**src/rtl/capture_pkg.sv**
```systemverilog
// Shared types and constants for the logic-analyzer capture path.
// Pure declarations; no timing or flow control of its own.
`timescale 1ns/1ps
package capture_pkg;

    localparam int PROBE_CHANNELS = 8;
    localparam int FIFO_DEPTH     = 32768;

    typedef enum logic [2:0] {
        ST_IDLE,
        ST_CLEAR,
        ST_ARMED,
        ST_CAPTURE,
        ST_DONE
    } capture_state_t;

    // A channel outside the mask never blocks a match, so mask = 0 always matches.
    function automatic logic probe_match(input logic [PROBE_CHANNELS-1:0] sample,
                                         input logic [PROBE_CHANNELS-1:0] value,
                                         input logic [PROBE_CHANNELS-1:0] mask);
        return ((sample ^ value) & mask) == '0;
    endfunction

endpackage

```
**src/rtl/sample_prescaler.sv**
```systemverilog
// Sample-rate divider: tick once every div+1 clocks, combinationally from the count.
// Zero latency on tick; load restarts the count at 0 on the next edge. No backpressure.
`timescale 1ns/1ps
module sample_prescaler #(
    parameter int DIV_WIDTH = 16
) (
    input  logic                 clk,
    input  logic                 reset_n,
    input  logic                 load,
    input  logic [DIV_WIDTH-1:0] div,
    output logic                 tick
);

    logic [DIV_WIDTH-1:0] cnt_q;
    logic [DIV_WIDTH-1:0] cnt_d;

    assign tick = (cnt_q == div);

    always_comb begin
        cnt_d = cnt_q + 1'b1;
        if (load || tick) begin
            cnt_d = '0;
        end
    end

    always_ff @(posedge clk or negedge reset_n) begin
        if (!reset_n) begin
            cnt_q <= '0;
        end else begin
            cnt_q <= cnt_d;
        end
    end

endmodule

```
**src/rtl/sample_capture.sv**
```systemverilog
// Capture controller: sync probes, wait for trigger, stream post-trigger samples to sample_fifo.
// Sample path is 2 flops; write strobe is combinational and never issued while fifo_full.
`timescale 1ns/1ps
module sample_capture import capture_pkg::*; #(
    parameter int DIV_WIDTH   = 16,
    parameter int COUNT_WIDTH = 16
) (
    input  logic                      clk,
    input  logic                      reset_n,
    input  logic [PROBE_CHANNELS-1:0] probe_in,
    input  logic                      arm,
    input  logic                      abort,
    input  logic [DIV_WIDTH-1:0]      divider,
    input  logic [PROBE_CHANNELS-1:0] trig_mask,
    input  logic [PROBE_CHANNELS-1:0] trig_value,
    input  logic                      trig_edge,
    input  logic [COUNT_WIDTH-1:0]    post_count,
    output logic                      fifo_wr_en,
    output logic                      fifo_clear,
    output logic [PROBE_CHANNELS-1:0] fifo_data,
    input  logic                      fifo_full,
    output logic                      busy,
    output logic                      triggered,
    output logic                      done,
    output logic                      overflow,
    output logic [COUNT_WIDTH-1:0]    stored_count
);

    capture_state_t            state_q, state_d;
    logic [PROBE_CHANNELS-1:0] sync1_q, data_q;
    logic [DIV_WIDTH-1:0]      div_l_q;
    logic [PROBE_CHANNELS-1:0] mask_l_q, value_l_q;
    logic                      edge_l_q;
    logic [COUNT_WIDTH-1:0]    post_l_q;
    logic                      prev_match_q, triggered_q, done_q, overflow_q, clear_q;
    logic [COUNT_WIDTH-1:0]    count_q, count_inc;
    logic                      tick, match, trig_hit, arm_ok;

    sample_prescaler #(.DIV_WIDTH(DIV_WIDTH)) u_prescaler (
        .clk     (clk),
        .reset_n (reset_n),
        .load    (state_q == ST_CLEAR),
        .div     (div_l_q),
        .tick    (tick)
    );

    assign match     = probe_match(data_q, value_l_q, mask_l_q);
    assign trig_hit  = edge_l_q ? (match && !prev_match_q) : match;
    assign count_inc = count_q + 1'b1;
    assign arm_ok    = arm && !abort && (state_q == ST_IDLE || state_q == ST_DONE);

    always_ff @(posedge clk or negedge reset_n) begin
        if (!reset_n) begin
            state_q <= ST_IDLE;
        end else begin
            state_q <= state_d;
        end
    end

    always_comb begin
        state_d = state_q;
        if (abort) begin
            state_d = ST_IDLE;
        end else begin
            case (state_q)
                ST_IDLE, ST_DONE: if (arm) state_d = ST_CLEAR;
                ST_CLEAR:         state_d = ST_ARMED;
                ST_ARMED: begin
                    if (tick && trig_hit) begin
                        if (fifo_full || post_l_q == COUNT_WIDTH'(1)) state_d = ST_DONE;
                        else                                          state_d = ST_CAPTURE;
                    end
                end
                ST_CAPTURE: begin
                    if (tick) begin
                        if (fifo_full) state_d = ST_DONE;
                        else if (post_l_q != '0 && count_inc == post_l_q) state_d = ST_DONE;
                    end
                end
                default: state_d = ST_IDLE;
            endcase
        end
    end

    // fifo_full already accounts for the previous edge's write, so this can fire every clock.
    always_comb begin
        fifo_wr_en = 1'b0;
        busy       = 1'b0;
        case (state_q)
            ST_CLEAR: busy = 1'b1;
            ST_ARMED: begin
                busy       = 1'b1;
                fifo_wr_en = tick && trig_hit && !fifo_full && !abort;
            end
            ST_CAPTURE: begin
                busy       = 1'b1;
                fifo_wr_en = tick && !fifo_full && !abort;
            end
            default: ;
        endcase
    end

    always_ff @(posedge clk or negedge reset_n) begin
        if (!reset_n) begin
            sync1_q <= '0;
            data_q  <= '0;
        end else begin
            sync1_q <= probe_in;
            data_q  <= sync1_q;
        end
    end

    always_ff @(posedge clk or negedge reset_n) begin
        if (!reset_n) begin
            div_l_q   <= '0;
            mask_l_q  <= '0;
            value_l_q <= '0;
            edge_l_q  <= 1'b0;
            post_l_q  <= '0;
        end else if (arm_ok) begin
            div_l_q   <= divider;
            mask_l_q  <= trig_mask;
            value_l_q <= trig_value;
            edge_l_q  <= trig_edge;
            post_l_q  <= post_count;
        end
    end

    always_ff @(posedge clk or negedge reset_n) begin
        if (!reset_n) begin
            clear_q      <= 1'b0;
            prev_match_q <= 1'b1;
            triggered_q  <= 1'b0;
            done_q       <= 1'b0;
            overflow_q   <= 1'b0;
            count_q      <= '0;
        end else begin
            clear_q <= (state_d == ST_CLEAR);
            if (arm_ok) begin
                triggered_q <= 1'b0;
                done_q      <= 1'b0;
                overflow_q  <= 1'b0;
                count_q     <= '0;
            end else if (!abort) begin
                if (state_q == ST_CLEAR) prev_match_q <= 1'b1;
                if (state_q == ST_ARMED && tick) begin
                    prev_match_q <= match;
                    if (trig_hit) begin
                        triggered_q <= 1'b1;
                        if (fifo_full) overflow_q <= 1'b1;
                    end
                end
                if (state_q == ST_CAPTURE && tick && fifo_full) overflow_q <= 1'b1;
                if (fifo_wr_en) count_q <= count_inc;
                if (state_d == ST_DONE && state_q != ST_DONE) done_q <= 1'b1;
            end
        end
    end

    assign fifo_clear   = clear_q;
    assign fifo_data    = data_q;
    assign triggered    = triggered_q;
    assign done         = done_q;
    assign overflow     = overflow_q;
    assign stored_count = count_q;

endmodule

```
**config.mk**
```make
export PLATFORM = ihp-sg13g2
export DESIGN_NAME = sample_capture
export DESIGN_NICKNAME = d
export VERILOG_FILES = /design/src/rtl/capture_pkg.sv /design/src/rtl/sample_prescaler.sv /design/src/rtl/sample_capture.sv
export SDC_FILE = /design/constraint.sdc
export NUM_CORES = 1
export LEC_CHECK = 0
export ABC_AREA = 1
export BUFFER_PORTS_ARGS = -buffer_cell sg13g2_buf_2
export CORE_MARGIN = 20
export CORE_UTILIZATION = 50
export DETAILED_ROUTE_END_ITERATION = 16
export PLACE_DENSITY = 0.77
export SLEW_MARGIN = 40
export SYNTH_ARGS = -nofsm -noshare
export SYNTH_HDL_FRONTEND = slang
export SYNTH_HIERARCHICAL = 1
export SYNTH_SLANG_ARGS = --single-unit
```
**constraint.sdc**
```tcl
create_clock -name clk -period 1.8 [get_ports clk]
set_input_delay 0.09 -clock clk [delete_from_list [all_inputs] [get_ports clk]]
set_output_delay 0.09 -clock clk [all_outputs]
set_load 0.02 [all_outputs]
```
## Word-level counts from Yosys, hierarchy flattened

Index checks and enable logic that the tools add are counted.

| storage, ports and cells | value |
|---|---|
| RAM bits | 0 |
| memories | 0 |
| bits in latches | 0 |
| ROM bits | 0 |
| output and inout port bits | 30 |
| register bits | 105 |
| word-level logic and storage cells | 99 |

| operators by class | value |
|---|---|
| multiply operators | 0 |
| equal/unequal tests | 11 |
| bitwise logic cells | 4 |
| shifts and indexed selects | 0 |
| muxes and demuxes | 30 |
| add/sub/neg operators | 2 |
| div/mod/pow operators | 0 |
| reductions and logical operators | 37 |
| magnitude comparators | 0 |

Operators by type and width:

| operator | number |
|---|---|
| $mux W16 | 4 |
| $add A16 B1 Y16 const B | 2 |
| $eq A16 B16 Y1 | 2 |
| $mux W3 | 7 |
| $mux W1 | 17 |
| $eq A16 B1 Y1 const B | 1 |
| $reduce_bool A16 Y1 | 1 |
| $logic_and A1 B1 Y1 | 13 |
| $pmux W3 S4 | 1 |
| $reduce_bool A2 Y1 | 5 |
| $reduce_bool A3 Y1 | 3 |
| $and A8 B8 Y8 | 1 |
| $logic_not A8 Y1 | 1 |
| $xor A8 B8 Y8 | 1 |
| $eq A3 B1 Y1 const B | 2 |
| $eq A3 B2 Y1 const B | 2 |
| $eq A3 B3 Y1 const B | 2 |
| $reduce_and A3 Y1 | 2 |
| $reduce_and A2 Y1 | 2 |
| $reduce_and A4 Y1 | 1 |
| $logic_not A1 Y1 | 3 |
| $logic_not A3 Y1 | 1 |
| $logic_or A1 B1 Y1 | 3 |
| $ne A3 B3 Y1 const B | 1 |
| other kinds (5) | 6 |

## Logic depth before layout (Yosys ltp)

Gate-level depths: netlist of run 1.

| logic depth | value |
|---|---|
| word-level depth | 14 |
| mapped depth | 18 |

## Hierarchy

The synthesis of run 1 kept the hierarchy.

By module, submodules not included:

| module | times used | cells each | area each (um2) |
|---|---|---|---|
| sample_capture | 1 | 370 | 7145.1 |
| sample_prescaler | 1 | 102 | 1596.7 |

## Least setup slack after synthesis of run 1

No wires, ideal clock.

| path | value |
|---|---|
| path type | register to register |
| from | reg u_prescaler.cnt_q[5] |
| to | reg count_q[0] (netlist: stored_count[0]) |
| arrival time | 1.806 ns |
| setup time | 0.129 ns |
| cell stages (with the launch flop) | 15 |
| period minus slack after synthesis | 1.935 ns |
| slack | -0.135 ns |
| required time | 1.671 ns |
| path buffers | 1 |
| cells stage by stage | dfrbpq_1 xnor2_1 nand3_1 nor4_1 nand3_1 nor4_1 inv_1 nor3_1 nand2b_1 nand2_1 inv_1 nor2_1 buf_1 nand2_1 o21ai_1 |

| on the way | value |
|---|---|
| longest elaborated chain between the ends | 7 |
| elaborated cells between the ends (all ways) | 9 |
| those cells by class | 1 x eq/ne; 1 x mux; 7 x reduce/logical |

Ends and longest elaborated chain:

| element | RTL line | text |
|---|---|---|
| start: declaration | sample_prescaler.sv:14 | `logic [DIV_WIDTH-1:0] cnt_q;` |
| start signal: assignment | sample_prescaler.sv:30 | `cnt_q <= cnt_d;` |
| $eq A16 B16 Y1 (*) | sample_prescaler.sv:17 | `assign tick = (cnt_q == div);` |
| net tick | sample_capture.sv:37 | `logic tick, match, trig_hit, arm_ok;` |
| $logic_and A1 B1 Y1 (3 in series) | sample_capture.sv:93 | `fifo_wr_en = tick && trig_hit && !fifo_full && !abort;` |
| $pmux W1 S2 (*) | sample_capture.sv:89 | `case (state_q)` |
| net fifo_wr_en | sample_capture.sv:18 | `output logic fifo_wr_en,` |
| $reduce_bool A2 Y1 (no line) (*) | - |  |
| $reduce_and A2 Y1 (no line) (*) | - |  |
| end signal: assignment | sample_capture.sv:154 | `if (fifo_wr_en) count_q <= count_inc;` |
| end: declaration | sample_capture.sv:36 | `logic [COUNT_WIDTH-1:0] count_q, count_inc;` |

The timed path passes the listed nets; every way through them passes the cells marked *.
A chain may end at the register's enable or synchronous reset.

## Worst setup path after layout of run 1

| path | value |
|---|---|
| from | reg count_q[1] (netlist: stored_count[1]) |
| to | reg done_q (netlist: done) |

| on the way | value |
|---|---|
| longest elaborated chain between the ends | 12 |

Ends and longest elaborated chain:

| element | RTL line | text |
|---|---|---|
| $add A16 B1 Y16 | sample_capture.sv:49 | `assign count_inc = count_q + 1'b1;` |
| $eq A16 B16 Y1 | sample_capture.sv:77 | `else if (post_l_q != '0 && count_inc == post_l_q) state_d = ST_DONE;` |
| $logic_and A1 B1 Y1 | sample_capture.sv:77 |  |
| $mux W3 | sample_capture.sv:77 |  |
| $mux W3 | sample_capture.sv:76 | `if (fifo_full) state_d = ST_DONE;` |
| $mux W3 | sample_capture.sv:75 | `if (tick) begin` |
| $pmux W3 S4 | sample_capture.sv:65 | `case (state_q)` |
| $mux W3 | sample_capture.sv:62 | `if (abort) begin` |
| $eq A3 B3 Y1 | sample_capture.sv:155 | `if (state_d == ST_DONE && state_q != ST_DONE) done_q <= 1'b1;` |
| $logic_and A1 B1 Y1 | sample_capture.sv:155 |  |
| $reduce_bool A2 Y1 (no line) | - |  |
| $reduce_and A2 Y1 (no line) | - |  |
| end signal: assignment | sample_capture.sv:134 | `done_q <= 1'b0;` |
| end signal: assignment | sample_capture.sv:141 | `done_q <= 1'b0;` |
| end signal: assignment | sample_capture.sv:155 |  |
| end: declaration | sample_capture.sv:35 | `logic prev_match_q, triggered_q, done_q, overflow_q, clear_q;` |

No other way between the ends.

==> results_dict.tcl, run 1 <==
set metrics [dict create \
    violations "fanout limit, setup timing" \
    drv_fanout 1 \
    wire_per_inst_um 23.9 \
    min-delay-start "abort" \
    drive_gt1_share_pct 24.8 \
    drt-initial-drc-count 201 \
    dieArea_um2 29700 \
    layout_common_cells "dfrbpq_1, buf_2, buf_1" \
    taps 0 \
    r2r_end "done" \
    num_vias 3947 \
    worst_slew_pin_slew_ps 260 \
    cts.htree.levels 4 \
    drt_drc_violations_left 0 \
    std_cell_rows 34 \
    synth_ff_type "dfrbpq_1" \
    fin_crit_sh_pct 107 \
    arrival_ps 2140 \
    diodes 0 \
    cts.sinks 105 \
    routedLengthmetal2_mm 9.47 \
    fill_cells 763 \
    dr.pass1.iters 4 \
    power.total_w 0.00569 \
    viasPerCell 5.58 \
    antenna_found_initial 0 \
    wl_metal3_mm 6.93 \
    ys_types 25 \
    setup_violations 4 \
    numCtsBuffers 17 \
    grt_start_max_net_pins 17 \
    hold_viol 0 \
    fin_util_pct 68.6 \
    r2r_cells 18 \
    ys_seq_area_share_pct 58.8 \
    ys_seq_elements 105 \
    whs_path_depth 4 \
    hold_end "overflow" \
    clkTransAtPathRegs_ps 40 \
    netlist_instances 472 \
    dpl.hpwl_mm 12.5 \
    synth_nets 534 \
    crit_path_end_kind "flip-flop" \
    clkLatencyLatePin_ps 340 \
    finalNetCount 764 \
    cp_data_required_time_ps 2010 \
    gr-usage-all-layers_pct 7.77 \
    synth.avg_cell_area_um2 18.5 \
    num_io_pins 92 \
    die_x_um 172 \
    core_um2 17000 \
    min_period_ps 1930 \
    max-cap-violations 0 \
    critPathMaxFanout 4 \
    reg2reg_slack_ps -130 \
    hp-class "in2reg" \
    timing.fmax_mhz 518 \
    status "finished, violations left" \
    yosys_warnings 4 \
    cts_tree "done" \
    gp_congestion 0.532 \
    path_class "reg2reg" \
    io_buffers 91 \
    worst_setup_path_start_kind "flip-flop" \
    grt_pass1_wl_mm 26.1 \
    finalWorstSetupSlack_ps -132 \
    rsz0062_at_grt "true" \
    overflow 0 \
    final_antenna_net_count 0 \
    die_y_um 172 \
    cts.path.max_buffers 2 \
    start_util_pct 51.5 \
    vdd_ir_drop_max_mv 10.6 \
    wl_metal4_um 526 \
    post-place-ws_ps -103 \
    maxSlewViolCount 0 \
    root_buffer "buf_4" \
    worstReg2RegStart "stored_count[1]" \
    slew_headroom_pct 89.6 \
    syn_to_final_growth_pct 33.2 \
    setup_tns_ps -410 \
    power_density_nw_per_um2 489 \
    skew_ps 8.31 \
    leakage_nw 424 \
    syn_area_um2 8740 \
    wirelength_mm 16.9 \
    grt_pass1_vias 4068 \
]
cell usage after synthesis, drive strengths merged (7+ instances only):
master,n,area share (%)
o21ai,27,2.8
nor2,48,4.1
buf,9,0.75
dfrbpq,105,59
a21oi,21,2.2
inv,48,3.0
mux2,42,8.7
xor2,7,1.2
xnor2,27,4.5
nor3,26,3.1
nand3,22,2.3
nand2,71,6.2
flip-flops by register name, indices dropped and copies added (netlist names), 3 cells and up:
register	cells
div_l_q	16
post_l_q	16
sync1_q	8
u_prescaler/cnt_q	16
value_l_q	8
stored_count	16
mask_l_q	8
state_q	3
fifo_data	8
metal layers:
metal   vias up  track usage, %  share of wire (%)
Metal1     2115               -                  -
Metal2     1738            20.6                 56
Metal3       94            11.5                 41
Metal4        0          0.0777                3.1
Metal5        -               0                  0
stage by stage:
stage	area [µm²]	std cells	hold slack, ps
after floorplan	8760	472	122
after global placement	9900	603	181
after detailed placement	9900	603	182
after CTS	11400	696	6.35
after global routing	11600	707	26.2
final	11600	707	16.2
critical path: stages, from the launching register on:
cell      delay [ps]
dfrbpq_2         190
nand2_2           60
nor3_2            90
nand4_1          110
buf_2            110
nor3_2           100
nand4_1          120
buf_2            120
nor2_2            80
nand3_1          150
nand3_1          100
nand2_2           70
nor2_2            50
nand3_1          110
nand2_2           70
nand2_2           70
nand2_2           40
nand3_1           90
a21oi_1           80
area by class of cell:
cell class / instances / area [µm²] / share of cell area, %
sequential: 105 / 5160 / 44.3
multi-input combinational: 310 / 3400 / 29.2
timing repair buffer: 220 / 2380 / 20.4
clock buffer: 17 / 392 / 3.37
inverter: 48 / 270 / 2.32
clock inverter: 7 / 38.1 / 0.327
logic make-up (layout without fill, tap and decap cells):
kind of cell           Yosys count  in the layout  synth area share [%]
AND/OR/NAND/NOR                183            183                  17.6
flip-flops                     105            105                  58.8
buffers and inverters           57            292                  3.74
AO/OA/AOI/OAI                   51             51                  5.42
multiplexers                    42             42                  8.72
XOR/XNOR                        34             34                  5.65
worst max-delay path by stage:
stage | end | startpoint | slack, ps
floorplan | done | stored_count[0] | -10
global placement | done | stored_count[3] | -20
detailed placement | state_q[0] | stored_count[3] | -100
CTS | done | stored_count[0] | -100
global route | state_q[0] | stored_count[1] | -320
finish | done | stored_count[1] | -130
power breakdown:
group / internal (W) / switching (W)
clock network: 0.000683 / 0.000562
logic: 0.000405 / 0.000301
registers: 0.00357 / 0.000165
total: 0.00466 / 0.00103
timing repair:
| item | 4_1_cts | 5_1_grt |
|---|---|---|
| endpoints found under the setup margin | 5 | 25 |
| hold buffers | 59 | 0 |
| endpoints found under the hold margin | 63 | 0 |
| setup buffers | 11 | 11 |
| resized for setup | 11 | 32 |
| pin swaps | 14 | 22 |
Note: power is estimated with default switching activity, not from simulation.
==> run 2: changes to the inputs <==
CORE_MARGIN = default   (was 20)
PLACE_DENSITY = 0.87   (was 0.77)
==> run 2 against run 1 <==
The flow still finishes with violations (fanout limit, setup timing). Core utilization is 0.53 points higher. Global-route usage is 1.0 points higher. Via count is 7.2% higher. Clock power hardly changed. Total power is 0.49% higher. Sequential power hardly changed. Combinational power is 3.0% higher. Cell area is 0.41% higher. Clock skew is 2.0 ps lower. Maximum frequency is 0.65% lower. First-iteration DRC count is 67% higher.
==> results_dict.tcl, run 2 (same netlist as run 1, synthesis figures left out) <==
set metrics [dict create \
    viasPerCell 5.95 \
    worst_setup_path_start_kind "flip-flop" \
    arrival_ps 2150 \
    clkTransAtPathRegs_ps 40 \
    mostFrequentLayoutCell "buf_2" \
    grt_pass1_vias 4185 \
    core_um2 16900 \
    finalNetCount 768 \
    dieArea_um2 28000 \
    layout_common_cells "buf_2, dfrbpq_1, buf_1" \
    io_buffers 91 \
    fin_crit_sh_pct 108 \
    vdd_ir_drop_max_mv 6.37 \
    cts.htree.levels 4 \
    antenna_found_initial 0 \
    finalWorstSetupSlack_ps -145 \
    final_antenna_net_count 0 \
    routedLengthmetal2_mm 10.5 \
    overflow 0 \
    drive_gt1_share_pct 24.3 \
    power_density_nw_per_um2 489 \
    clkLatencyLatePin_ps 340 \
    cts_tree "done" \
    power.total_w 0.00572 \
    max-cap-violations 0 \
    rsz0062_at_grt "true" \
    path_class "reg2reg" \
    timing.fmax_mhz 514 \
    dpl.hpwl_mm 12.9 \
    grt_pass1_wl_mm 28.4 \
    cp_data_required_time_ps 2010 \
    num_vias 4233 \
    slew_headroom_pct 86.7 \
    wl_metal4_um 741 \
    gr-usage-all-layers_pct 8.82 \
    root_buffer "buf_4" \
    stdcell_count 711 \
    leakage_nw 429 \
    wirelength_mm 18.5 \
    cp_cell_sequence "inv_2, nor3_2, nand4_1, nor3_2, nand3_1, nor2_1, nand2_1, nand2_1, nand2_1, xnor2_1, nor2_2, nand3_1, nand2_2, nand2_2, nand2_2, nand3_1, a21oi_1" \
    dr.pass1.iters 4 \
    start_util_pct 51.7 \
    crit_path_end_kind "flip-flop" \
    critPathMaxFanout 3 \
    num_io_pins 92 \
    numCtsBuffers 17 \
    syn_to_final_growth_pct 33.7 \
    gp_congestion 0.526 \
    slowest_stage "dfrbpq_2" \
    setup_violations 20 \
    hp-class "in2reg" \
    drt-initial-drc-count 336 \
    drt_drc_violations_left 0 \
    wl_metal3_mm 7.26 \
    slowest_delay_ps 200 \
    skew_ps 6.33 \
    diodes 0 \
    die_x_um 167 \
    die_y_um 167 \
    min_period_ps 1940 \
    std_cell_rows 34 \
    hold_viol 0 \
    wire_per_inst_um 26.0 \
    cts.path.max_buffers 2 \
    whs_ps 83.7 \
    status "finished, violations left" \
    drv_fanout 1 \
    taps 0 \
    violations "fanout limit, setup timing" \
    cts.sinks 105 \
    maxSlewViolCount 0 \
    worst_slew_pin_slew_ps 335 \
    grt_start_max_net_pins 17 \
    place_inst 600 \
]
[run 2: critical path, delay by kind of cell, from the launching register on]
kind / cells / cell delay (ps)
AOI/OAI and AO/OA: 1 / 80
and+or+nand+nor: 14 / 1350
DFF: 1 / 200
buffers and inverters: 1 / 40
xor gates and xnor gates: 1 / 140
[run 2: stage by stage]
step	worst slack, ps	cell area, µm²	util [%]	setup TNS, ps
3_3_place_gp	-0.249	9900	58.5	-0.249
4_1_cts	-63.9	11500	67.9	-161
6_report	-145	11700	69.1	-824
2_1_floorplan	-14.9	8760	-	-14.9
5_1_grt	-313	11700	69.1	-4390
3_5_place_dp	-78.5	9900	58.5	-129
[run 2: cell type report]
type                            count  area, µm²
Multi-Input combinational cell    310       3390
Clock buffer                       17        392
Sequential cell                   105       5160
Fill cell                         706       5210
Timing Repair Buffer              224       2440
Inverter                           48        269
Clock inverter                      7       38.1
[run 2: per-layer routing]
layer / GRT usage (%) / share of wire (%) / up-vias
Metal1: - / - / 2116
Metal2: 24.4 / 57 / 1979
Metal3: 12.2 / 39 / 138
Metal4: 0.277 / 4.0 / 0
Metal5: 0 / 0 / -
[run 2: path summary, 6_finish.rpt]
check                                start            to  slack, ps  cells after the start
max                        stored_count[3]          done       -140                     17
min                              fifo_full      overflow         80                      5
max reg2reg                stored_count[3]          done       -140                     17
min reg2reg                     sync1_q[6]  fifo_data[6]        190                      0
max in group asynchronous          reset_n  fifo_data[6]        870                      4
min in group asynchronous          reset_n  post_l_q[11]        370                      2
[run 2: where the power goes]
group | total (W) | switching [W] | internal [W]
Combinational | 0.000727 | 0.000319 | 0.000408
Clock | 0.00125 | 0.000563 | 0.000682
Sequential | 0.00374 | 0.000171 | 0.00357
Total | 0.00572 | 0.00105 | 0.00466
[run 2: what timing repair did]
item | 4_1_cts | 5_1_grt
resized for setup | 12 | 30
setup buffers | 21 | 12
pin swaps | 5 | 13
hold buffers | 58 | 1
setup endpoints to repair | 4 | 24
hold endpoints to repair | 60 | 3
==> run 3: changes to the inputs <==
CORE_ASPECT_RATIO = 1.2   (was default)
==> run 3 against run 2 <==
The run still ends with fanout limit, setup timing unresolved. Sequential share of layout area fell by 0.72 points. First-iteration DRC count decreased by 34%. Register-to-register slack got worse by 80 ps. Non-clock buffer count decreased by 7. Core utilization rose by 1.6 points. Routed wire length decreased by 3.6%. Combinational power down 4.3%. Via count down 3.9%.
==> results_dict.tcl, run 3 (same netlist as run 1, synthesis figures left out) <==
set metrics [dict create \
    routedLengthmetal2_mm 10.3 \
    maxSlewViolCount 0 \
    wl_metal3_mm 6.91 \
    wl_metal4_um 648 \
    dpl.hpwl_mm 12.6 \
    grt_start_max_net_pins 17 \
    die_y_um 180 \
    vdd_ir_drop_max_mv 14.9 \
    drt-initial-drc-count 221 \
    start_util_pct 52.1 \
    arrival_ps 2190 \
    final_antenna_net_count 0 \
    place_inst 597 \
    fin_crit_sh_pct 112 \
    wire_per_inst_um 25.3 \
    path_class "reg2reg" \
    drv_fanout 1 \
    grt_pass1_wl_mm 27.2 \
    finalWorstSetupSlack_ps -221 \
    worst_slew_pin_slew_ps 264 \
    die_x_um 156 \
    num_io_pins 92 \
    numCtsBuffers 17 \
    cts.sinks 105 \
    critPathMaxFanout 4 \
    cts.path.max_buffers 2 \
    stdcell_count 704 \
    clkLatencyLatePin_ps 300 \
    diodes 0 \
    viasPerCell 5.78 \
    layout_common_cells "buf_2, dfrbpq_1, dlygate4sd3_1" \
    wirelength_mm 17.8 \
    crit_path_end_kind "flip-flop" \
    whs_ps 45.3 \
    antenna_found_initial 0 \
    skew_ps 9.75 \
    cts.htree.levels 4 \
    dr.pass1.iters 4 \
    mostFrequentLayoutCell "buf_2" \
    finalNetCount 761 \
    hold_viol 0 \
    root_buffer "buf_8" \
    std_cell_rows 37 \
    max-cap-violations 0 \
    dieArea_um2 28000 \
    top_layer_used "Metal4" \
    violations "fanout limit, setup timing" \
    core_um2 16800 \
    slew_headroom_pct 89.5 \
    num_vias 4069 \
    min_period_ps 2020 \
    cts_tree "done" \
    fill_cells 697 \
    timing.fmax_mhz 495 \
    drt_drc_violations_left 0 \
    fin_area_um2 11900 \
    gr-usage-all-layers_pct 8.59 \
    taps 0 \
    status "finished, violations left" \
    setup_violations 13 \
    overflow 0 \
    cp_data_required_time_ps 1970 \
    grt_pass1_vias 4003 \
    ff_latch_area_um2 5160 \
    leakage_nw 415 \
    worst_setup_path_start_kind "flip-flop" \
    hp-class "in2reg" \
    gp_congestion 0.517 \
    rsz0062_at_grt "true" \
    io_buffers 91 \
    multiInputGateArea_um2 3330 \
    drive_gt1_share_pct 22.9 \
    placed_area_um2 9850 \
    power_density_nw_per_um2 543 \
    clkTransAtPathRegs_ps 30 \
    syn_to_final_growth_pct 35.9 \
]
## run 3: report_power, final
part	internal (W)	switching [W]
Combinational	0.000397	0.000298
Sequential	0.00358	0.000169
Clock	0.00134	0.000660
Total	0.00532	0.00113
## run 3: repair_timing
item | CTS | global route
pin swaps | 5 | 13
resized for setup | 9 | 19
endpoints found under the setup margin | 19 | 23
setup buffers | 14 | 11
hold buffers | 57 | 1
hold endpoints to repair | 59 | 1
cloned | 0 | 0
## run 3: path summary, 6_finish.rpt
kind,from,to,slack [ps],depth (start not counted)
setup / recovery,stored_count[2],state_q[0],-220,20
hold / removal,abort,overflow,50,4
setup reg to reg,stored_count[2],state_q[0],-220,20
hold reg to reg,sync1_q[0],fifo_data[0],190,0
max in group asynchronous,reset_n,stored_count[14],1130,4
min in group asynchronous,reset_n,stored_count[2],170,2
## run 3: metal layers
| layer | global-route usage (%) | vias up |
|---|---|---|
| Metal5 | 0 | - |
| Metal4 | 0.0659 | 0 |
| Metal3 | 11.8 | 122 |
| Metal2 | 23.9 | 1850 |
| Metal1 | - | 2097 |
## run 3: final cells by class
cell class	instances	share of cell area, %
Multi-Input combinational cell	310	28.1
Clock buffer	17	6.31
Timing Repair Buffer	217	19.6
Sequential cell	105	43.4
Inverter	48	2.26
Clock inverter	7	0.321
## run 3: per-stage QoR
step	worst slack [ps]	utilization (%)	TNS, ps	total power (W)
2_1_floorplan	-14.9	-	-14.9	0.00414
3_3_place_gp	24.4	58.7	0	0.00433
3_5_place_dp	-70.1	58.7	-636	0.00437
4_1_cts	-61.3	69.8	-205	0.00646
5_1_grt	-404	70.8	-4490	0.00667
6_report	-221	70.8	-983	0.00644
## run 3: worst max-delay path: stages (launching register included)
cell and delay, ps:
dfrbpq_2 190, inv_1 60, nor3_2 130, nand4_1 140, buf_2 120, nor3_2 110
nand4_1 130, buf_2 130, nor2_2 80, nand3_1 120, buf_2 110, buf_1 70
nand2_2 40, nand2_2 50, nand2_2 30, nor2_2 30, nand3_1 50, nand2_2 60
nand2_1 40, nand3_1 100, o21ai_1 90
